--- src/rtl/hex_display.sv ---
// Seven-segment display controller: captures a value through a load/ready
// handshake and shows it as raw hex or as unsigned decimal.
// Decimal conversion uses a sequential double-dabble engine.
// Segment outputs are active-low: bits [6:0] = g..a, bit 7 = dp.
//
// Handshake: a request is taken on a rising edge where load && ready.
// ready is registered and is high only in IDLE. A load while busy is dropped.
module hex_display #(
    parameter int DIGITS    = 6,
    parameter int BLINK_DIV = 25_000_000
) (
    input  logic                  clk,
    input  logic                  rst,
    input  logic [4*DIGITS-1:0]   value,
    input  logic                  dec,
    input  logic                  lzb,
    input  logic [DIGITS-1:0]     dp,
    input  logic [DIGITS-1:0]     digit_en,
    input  logic [DIGITS-1:0]     blink_mask,
    input  logic                  load,
    output logic                  ready,
    output logic [8*DIGITS-1:0]   hex,
    output logic [1:0]            fsm_state
);
    localparam int W    = 4 * DIGITS;
    localparam int CW   = $clog2(W + 1);
    localparam int BW   = $clog2(BLINK_DIV);
    // Display settings packed as {ovf, lzb, dp, en, blink}.
    localparam int CFGW = 2 + 3 * DIGITS;

    localparam logic [1:0] S_IDLE   = 2'd0;
    localparam logic [1:0] S_CONV   = 2'd1;
    localparam logic [1:0] S_COMMIT = 2'd2;

    // 10^DIGITS always fits in W bits because 10^D < 16^D.
    function automatic logic [W-1:0] pow10(input int n);
        logic [W-1:0] r;
        r = W'(1);
        for (int i = 0; i < n; i++) r = r * W'(10);
        return r;
    endfunction

    localparam logic [W-1:0] DEC_LIMIT = pow10(DIGITS);

    function automatic logic [6:0] seg_glyph(input logic [3:0] d);
        logic [6:0] g;
        case (d)
            4'h0: g = 7'h40;  4'h1: g = 7'h79;  4'h2: g = 7'h24;  4'h3: g = 7'h30;
            4'h4: g = 7'h19;  4'h5: g = 7'h12;  4'h6: g = 7'h02;  4'h7: g = 7'h78;
            4'h8: g = 7'h00;  4'h9: g = 7'h10;  4'hA: g = 7'h08;  4'hB: g = 7'h03;
            4'hC: g = 7'h46;  4'hD: g = 7'h21;  4'hE: g = 7'h06;  default: g = 7'h0E;
        endcase
        return g;
    endfunction

    // Turns digit nibbles plus display settings into the full segment word.
    function automatic logic [8*DIGITS-1:0] render(input logic [W-1:0] dig,
                                                   input logic [CFGW-1:0] cfg,
                                                   input logic ph);
        logic [8*DIGITS-1:0] r;
        logic                lead;
        logic                blank;
        logic [6:0]          seg;
        logic                ovf;
        logic                z;
        logic [DIGITS-1:0]   p;
        logic [DIGITS-1:0]   e;
        logic [DIGITS-1:0]   b;
        ovf  = cfg[CFGW-1];
        z    = cfg[CFGW-2];
        p    = cfg[3*DIGITS-1:2*DIGITS];
        e    = cfg[2*DIGITS-1:DIGITS];
        b    = cfg[DIGITS-1:0];
        r    = '1;
        lead = 1'b1;
        for (int i = DIGITS - 1; i >= 0; i--) begin
            lead  = lead && (dig[4*i +: 4] == 4'd0);
            seg   = ovf ? 7'h3F : seg_glyph(dig[4*i +: 4]);
            blank = !e[i] || (b[i] && ph) || (z && !ovf && lead && (i != 0));
            r[8*i +: 8] = blank ? 8'hFF : {~p[i], seg};
        end
        return r;
    endfunction

    logic [1:0]        state_q, state_d;
    logic              ready_q, ready_d;
    logic [CW-1:0]     cnt_q, cnt_d;
    logic [W-1:0]      sh_q, sh_d;
    logic [W-1:0]      bcd_q, bcd_d;
    logic [W-1:0]      adj;
    logic [CFGW-1:0]   pend_cfg_q, pend_cfg_d;
    logic [W-1:0]      act_dig_q, act_dig_d;
    logic [CFGW-1:0]   act_cfg_q, act_cfg_d;
    logic [BW-1:0]     blink_cnt_q, blink_cnt_d;
    logic              phase_q, phase_d;
    logic [8*DIGITS-1:0] hex_q, hex_d;
    logic              accept;

    assign accept = load && ready_q;

    // FSM, capture and double-dabble datapath next-state logic.
    always_comb begin
        state_d    = state_q;
        cnt_d      = cnt_q;
        sh_d       = sh_q;
        bcd_d      = bcd_q;
        pend_cfg_d = pend_cfg_q;
        act_dig_d  = act_dig_q;
        act_cfg_d  = act_cfg_q;
        adj        = bcd_q;
        for (int i = 0; i < DIGITS; i++) begin
            if (bcd_q[4*i +: 4] >= 4'd5) adj[4*i +: 4] = bcd_q[4*i +: 4] + 4'd3;
        end
        case (state_q)
            S_IDLE: begin
                if (accept) begin
                    if (dec) begin
                        state_d    = S_CONV;
                        cnt_d      = CW'(W);
                        sh_d       = value;
                        bcd_d      = '0;
                        pend_cfg_d = {(value >= DEC_LIMIT), lzb, dp, digit_en, blink_mask};
                    end else begin
                        act_dig_d  = value;
                        act_cfg_d  = {1'b0, lzb, dp, digit_en, blink_mask};
                    end
                end
            end
            S_CONV: begin
                bcd_d = {adj[W-2:0], sh_q[W-1]};
                sh_d  = {sh_q[W-2:0], 1'b0};
                cnt_d = cnt_q - CW'(1);
                if (cnt_q == CW'(1)) state_d = S_COMMIT;
            end
            S_COMMIT: begin
                act_dig_d = bcd_q;
                act_cfg_d = pend_cfg_q;
                state_d   = S_IDLE;
            end
            default: state_d = S_IDLE;
        endcase
        ready_d = (state_d == S_IDLE);
    end

    // Free-running blink timebase; the phase flips on every wrap.
    always_comb begin
        blink_cnt_d = blink_cnt_q + BW'(1);
        phase_d     = phase_q;
        if (blink_cnt_q == BW'(BLINK_DIV - 1)) begin
            blink_cnt_d = '0;
            phase_d     = ~phase_q;
        end
    end

    // In COMMIT the finished BCD result goes straight to the output so the
    // glyphs land on the same edge the FSM returns to IDLE.
    always_comb begin
        if (state_q == S_COMMIT) hex_d = render(bcd_q, pend_cfg_q, phase_q);
        else                     hex_d = render(act_dig_q, act_cfg_q, phase_q);
    end

    // State, datapath and output registers.
    always_ff @(posedge clk or posedge rst) begin
        if (rst) begin
            state_q     <= S_IDLE;
            ready_q     <= 1'b1;
            cnt_q       <= '0;
            sh_q        <= '0;
            bcd_q       <= '0;
            pend_cfg_q  <= '0;
            act_dig_q   <= '0;
            act_cfg_q   <= '0;
            blink_cnt_q <= '0;
            phase_q     <= 1'b0;
            hex_q       <= '1;
        end else begin
            state_q     <= state_d;
            ready_q     <= ready_d;
            cnt_q       <= cnt_d;
            sh_q        <= sh_d;
            bcd_q       <= bcd_d;
            pend_cfg_q  <= pend_cfg_d;
            act_dig_q   <= act_dig_d;
            act_cfg_q   <= act_cfg_d;
            blink_cnt_q <= blink_cnt_d;
            phase_q     <= phase_d;
            hex_q       <= hex_d;
        end
    end

    assign ready     = ready_q;
    assign hex       = hex_q;
    assign fsm_state = state_q;
endmodule
--- config.mk ---
export PLATFORM = asap7
export DESIGN_NAME = hex_display
export DESIGN_NICKNAME = d
export VERILOG_FILES = /design/src/rtl/hex_display.sv
export SDC_FILE = /design/constraint.sdc
export NUM_CORES = 1
export LEC_CHECK = 0
export ABC_CLOCK_PERIOD_IN_PS = 610
export BUFFER_PORTS_ARGS = -buffer_cell BUFx2_ASAP7_75t_R
export CAP_MARGIN = 20
export CORE_MARGIN = 1.2
export CORE_UTILIZATION = 30
export CORNER = BC
export DETAILED_ROUTE_END_ITERATION = 12
export GPL_ROUTABILITY_DRIVEN = 0
export GPL_TIMING_DRIVEN = 0
export PLACE_DENSITY = 0.5
export SKIP_CTS_REPAIR_TIMING = 1
export SYNTH_ARGS = -nofsm -noshare
export SYNTH_HDL_FRONTEND = slang
export SYNTH_SLANG_ARGS = --single-unit
--- constraint.sdc ---
# times in ps, capacitances in fF
create_clock -name clk -period 610 [get_ports clk]
set_input_delay 91.5 -clock clk [delete_from_list [all_inputs] [get_ports clk]]
set_output_delay 91.5 -clock clk [all_outputs]
set_load 2 [all_outputs]
==> results of run 1 <==
worst max-delay path, cell delays in order, from the launching register on:
cell and delay [ps]:
DFFASRHQNx1 39, BUFx3 22, INVx2 18, BUFx2 31, BUFx2 21
synthesized netlist by cell type (6+ instances only):
cell,n
AND4x1,24
AND3x1,44
AO222x2,23
OA211x2,26
OA21x2,62
OR2x2,34
DFFASRHQNx1,194
AO32x1,34
XOR2x2,12
AOI21x1,13
NOR2x1,32
XNOR2x2,21
INVx1,183
NAND2x1,45
AO22x1,10
MAJx2,12
OA22x2,29
AND2x2,46
BUFx2,87
OA222x2,40
OR3x1,55
OAI21x1,20
OR5x1,6
AO21x1,96
OR4x1,16
where the power goes:
part           internal [mW]  total [mW]  switching (mW)  leakage, nW
clock network          0.315       0.515           0.200         6.97
logic                  0.848        1.70           0.852         70.0
registers              0.733       0.844           0.112         22.5
total                   1.90        3.06            1.16         99.4
state kept, by name, summed over array words and instances, names as in the netlist, 5 cells and up:
name         cells
hex             48
blink_cnt_q     25
act_dig_q       24
bcd_q           24
sh_q            24
act_cfg_q       20
pend_cfg_q      20
cnt_q            5
cells by family (layout without fill, tap and decap cells):
kind of cell | after synthesis | count (layout) | share of synthesized area [%]
adder cells (fa/ha/maj) | 12 | 12 | 0.9303
buffers and inverters | 273 | 403 | 8.648
flip-flops | 194 | 194 | 43.45
AO/OA/AOI/OAI | 372 | 372 | 26.75
other | 1 | 194 | 0.02584
XOR/XNOR | 34 | 34 | 3.230
AND/OR/NAND/NOR | 314 | 314 | 16.97
layer usage:
metal | vias to the layer above | GRT usage [%]
M4 | 89 | 2.237
M7 | - | 0
M1 | 4719 | -
M2 | 7706 | 20.88
M6 | 2 | 0
M3 | 722 | 14.94
M5 | 2 | 2.284
worst min path at each step:
stage,end,start
detailed placement,act_cfg_q[6]$_DFFE_PP0P_,pend_cfg_q[6]$_DFFE_PP0P_
global placement,blink_cnt_q[0]$_DFF_PP0_,blink_cnt_q[0]$_DFF_PP0_
finish,blink_cnt_q[0]$_DFF_PP0_,blink_cnt_q[0]$_DFF_PP0_
floorplan,blink_cnt_q[0]$_DFF_PP0_,blink_cnt_q[0]$_DFF_PP0_
CTS,sh_q[0]$_DFFE_PP0P_,value[0]
global route,pend_cfg_q[17]$_DFFE_PP0P_,dp[5]
stage by stage:
step                      hold WS [ps]  setup WS (ps)  cell area, um2  std cells
after CTS                        37.27          319.5           197.7       1697
after global routing             39.54          311.6           197.7       1697
after detailed placement         42.96          345.2           190.5       1666
after global placement           43.14          106.0           189.9       1664
after floorplan                  40.07          236.3           177.7       1393
final                            40.27          321.8           197.7       1697
final cells by class:
class                      count  area [um2]
buffer                        89       6.576
clock buffer                  25       6.678
clock inverter                 6      0.5103
fill                        2795       359.1
inverter                     184       8.121
multi-input combinational    732       81.04
sequential                   194       73.54
tap                          174       5.074
tie                          194       8.486
timing repair buffer          99       7.713
==> out/metrics.csv, run 1 <==
metric;value;unit
setup_viol;0;
synth_area_per_cell;0.1410;um2
layout_min_cycle_time;288.2;ps
final_cell_mix;DFFASRHQNx1 (194), TIEHIx1 (194), BUFx2 (186);
endpoint;fsm_state[0];
outcome;completed;
grt_max_degree;81;
vias;13240;
grt_pass1_wl;6.871;mm
slew_headroom;52.12;%
finalHoldViolCount;0;
cp.required;519;ps
dr_wl_m3;2.111;mm
drt_iter0_drc;385;
synth_warnings;1;
fin_util;35.51;%
holdCritPathClass;reg -> reg;
yosysTopAreaCellShare;43.45;%
grt_pass1_vias;11536;
area_delta_synth_final;16.82;%
synthesis.area;169.3;um2
min_path_cells;0;
dr_wl_m4;389;um
design.core.area;556.9;um2
gr-usage-all-layers;8.199;%
drt-total-wl;4.615;mm
synthDistinctLibCells;45;
ys.flop_type;DFFASRHQNx1;
fin_setup_tns;0;ps
finalPower;3.059;mW
max-cap-violations;0;
irDropWorstVdd;0.003091;V
crit_fanout;10;
io_buffers;97;
grt_overflow;0;
die_w;26.15;um
rsz0062_at_grt;false;
ios;98;
synth_cells;1200;
finClkSkew;5.195;ps
yosysSeqAreaShare;43.45;%
endpoint_kind;output pin;
fp.dieArea;683.9;um2
rr_worst_depth;7;
critical_path_class;reg -> out;
cts_max_level;4;
fmax;3469;MHz
firstDrtPassIters;4;
synth_area_leaders;DFFASRHQNx1 (43%), AO21x1 (5.0%), INVx1 (4.7%);
timing.rr.start;act_dig_q[21]$_DFFE_PP0P_;
drc;0;
cts.clk_slew.worst_paths;12;ps
drive_gt1_share;35.39;%
yosysTopAreaCell;DFFASRHQNx1;
period_share;47.25;%
wl_m2;1.979;mm
cp-start-kind;flip-flop;
r2r_slack;355;ps
rr_endpoint;hex[24]$_DFF_PP1_;
routedWlPerCell;2.720;um
cts.sinks;194;
clk_path_buf_depth;2;
cts_tree;done;
antenna_cells;0;
cts_buffers;17;
crit_start;fsm_state[0]$_DFF_PP0_;
ant_nets;0;
fp-row-count;87;
async_reset_ff_share;100.0;%
report.final.slew_viol_count;0;
cts-root-buf;BUFx8;
dpl.hpwl;3.361;mm
tightest_slew;153.2;ps
final_nets;1558;
power_leakage;99.41;nW
die_y;26.15;um
viasPerCell;7.802;
synth_seq_cells;194;
arrival;197;ps
start_util;30.40;%
p_per_area;15470;nW/um2
clock_latency;63;ps
(Power assumes the default switching activity.)
==> inputs of run 2 (changes only) <==
Settings changed: ABC_CLOCK_PERIOD_IN_PS 610 to 250.
Clock period 610 ps to 250 ps, I/O delays scaled along.
==> run 2 against run 1 <==
Sequential power grew 140%. Sequential cell count is the same. Worst hold slack lost 36 ps. Cell count grew 3.7%. Clock power grew 150%. Utilization grew 0.94 points. Wire length grew 0.37%. Global-route usage shrank 0.11 points. Power grew 150%.
==> out/metrics.csv, run 2 (synthesis gave the netlist of run 1 again) <==
metric;value;unit;change
outcome;completed;;
largest_register_ff_count;48;;unchanged
pwr-share-comb;55.5;%;about the same
fmax;4172;MHz;
final_cell_mix;BUFx2 (245), DFFASRHQNx1 (194), TIEHIx1 (194);;
final_common_cell;BUFx2;;
report.final.slew_viol_count;0;;unchanged
layout_min_cycle_time;239.7;ps;
holdCritPathClass;in -> reg;;
endpoint_kind;flip-flop;;
grt_util_m3;15.79;%;+0.85 points
fp-row-count;87;;unchanged
worst_slack;10.29;ps;-311.5 ps
cts.sinks;194;;unchanged
ant_nets;0;;unchanged
final_nets;1619;;+3.9%
use_m2;19.48;%;-1.4 points
dr_wl_m3;2.245;mm;+6.3%
fin_util;36.45;%;+0.94 points
die_w;26.15;um;unchanged
placed_cell_area;190.5;um2;unchanged
cts.clk_slew.worst_paths;14;ps;about the same
drive_gt1_share;38.04;%;+2.7 points
start_util;30.40;%;unchanged
max-cap-violations;0;;unchanged
critical_path_class;reg -> reg;;
rsz0062_at_grt;false;;
path_cells;OR5x2 > OR4x1 > BUFx6f > OR4x1 > NAND2x1 > OA211x2;;
clock_latency;66;ps;+4 ps
area_delta_synth_final;19.92;%;
top_usage_layer;M2;;
viasPerCell;7.681;;-1.6%
power_leakage;102.3;nW;+2.9%
cts_tree;done;;
cts_buffers;17;;unchanged
fin_setup_tns;0;ps;unchanged
crit_top_cell;OR4x1;;
max_stage_delay;55;ps;+16 ps
design.core.area;556.9;um2;unchanged
multi_input_area;81.05;um2;about the same
grt_overflow;0;;unchanged
slew_headroom;50.07;%;-2.1 points
firstDrtPassIters;4;;unchanged
grt_pass1_vias;11433;;-0.89%
power_frac_clock;17.1;%;+0.3 points
die_y;26.15;um;unchanged
crit_family;simple AND/OR/NAND/NOR gates;;
vias;13511;;+2.0%
cts-root-buf;BUFx8;;
wl_m2;1.897;mm;-4.1%
dr_wl_m4;386;um;-0.77%
ios;98;;unchanged
cp.required;302;ps;-217 ps
drt-total-wl;4.632;mm;+0.37%
dp_slack;6.941;ps;-338.2 ps
period_share;95.89;%;
p_per_area;36970;nW/um2;+140%
dpl.hpwl;3.360;mm;about the same
ff_latch_area;73.54;um2;unchanged
routedWlPerCell;2.633;um;-3.2%
fp.dieArea;683.9;um2;unchanged
switchingPower;2.881;mW;+150%
finClkSkew;9.532;ps;+4.338 ps
grt_pass1_wl;6.765;mm;-1.5%
io_buffers;97;;unchanged
cts_max_level;4;;unchanged
cp-start-kind;flip-flop;;
nFillCells;2816;;+0.75%
final_cell_area;203.0;um2;+2.7%
antenna_cells;0;;unchanged
worst_path_max_delay_cell;DFFASRHQNx1;;
use_m4;2.537;%;+0.30 points
clk_path_buf_depth;2;;unchanged
setup_viol;0;;unchanged
switching_share;38.40;%;+0.36 points
gr-usage-all-layers;8.089;%;-0.11 points
drt_iter0_drc;330;;-14%
drc;0;;unchanged
tightest_slew;159.8;ps;+6.572 ps
crit_fanout;10;;unchanged
seqPwrFrac;27.4;%;-0.2 points
irDropWorstVdd;0.007115;V;+130%
grt_max_degree;70;;-14%
power.internal;4.623;mW;+140%
finalHoldViolCount;0;;unchanged
critical_path_buf_inv_count;1;;-3
arrival;291;ps;+95 ps
[run 2: per-stage QoR]
step	cells	hold WS (ps)	power, mW
CTS	1698	-15.42	7.508
finish	1759	4.602	7.504
floorplan	1393	39.45	5.548
global route	1759	0.4926	7.770
global placement	1664	42.81	6.205
detailed placement	1666	43.37	6.212
[run 2: path summary, 6_finish.rpt]
| check | startpoint | to | slack [ps] | cells after the start |
|---|---|---|---|---|
| min in group asynchronous | rst | blink_cnt_q[15]$_DFF_PP0_ | 12 | 4 |
| hold / removal | digit_en[3] | act_cfg_q[9]$_DFFE_PP0P_ | 5 | 3 |
| setup reg to reg | blink_cnt_q[0]$_DFF_PP0_ | blink_cnt_q[22]$_DFF_PP0_ | 10 | 6 |
| max in group asynchronous | rst | hex[39]$_DFF_PP1_ | 41 | 6 |
| hold reg to reg | pend_cfg_q[6]$_DFFE_PP0P_ | act_cfg_q[6]$_DFFE_PP0P_ | 41 | 1 |
| setup / recovery | blink_cnt_q[0]$_DFF_PP0_ | blink_cnt_q[22]$_DFF_PP0_ | 10 | 6 |
[run 2: worst register-to-register path, stage delays in order (launching register included)]
cell         delay, ps
DFFASRHQNx1         55
OR5x2               49
OR4x1               35
BUFx6f              19
OR4x1               38
NAND2x1             11
OA211x2             21
[run 2: layout make-up]
type	count	area share (%)
Sequential cell	194	36.23
Tie cell	194	4.180
Tap cell	174	2.500
Inverter	184	4.008
Multi-Input combinational cell	732	39.93
Buffer	89	3.239
Clock buffer	22	3.103
Clock inverter	10	0.8188
Timing Repair Buffer	160	5.991
[run 2: power by group through the flow]
stage / clock network (mW) / logic [mW] / registers [mW]
after floorplan: 0 / 3.50 / 2.05
after global placement: 0 / 4.12 / 2.09
after detailed placement: 0 / 4.13 / 2.08
after CTS: 1.31 / 4.14 / 2.06
after global routing: 1.34 / 4.34 / 2.08
final: 1.28 / 4.16 / 2.06
[run 2: per-layer routing]
layer,vias to the layer above,part of all wire [%]
M1,4843,-
M7,-,0
M2,7875,41
M4,78,8.3
M5,0,2.2
M6,0,0
M3,715,48
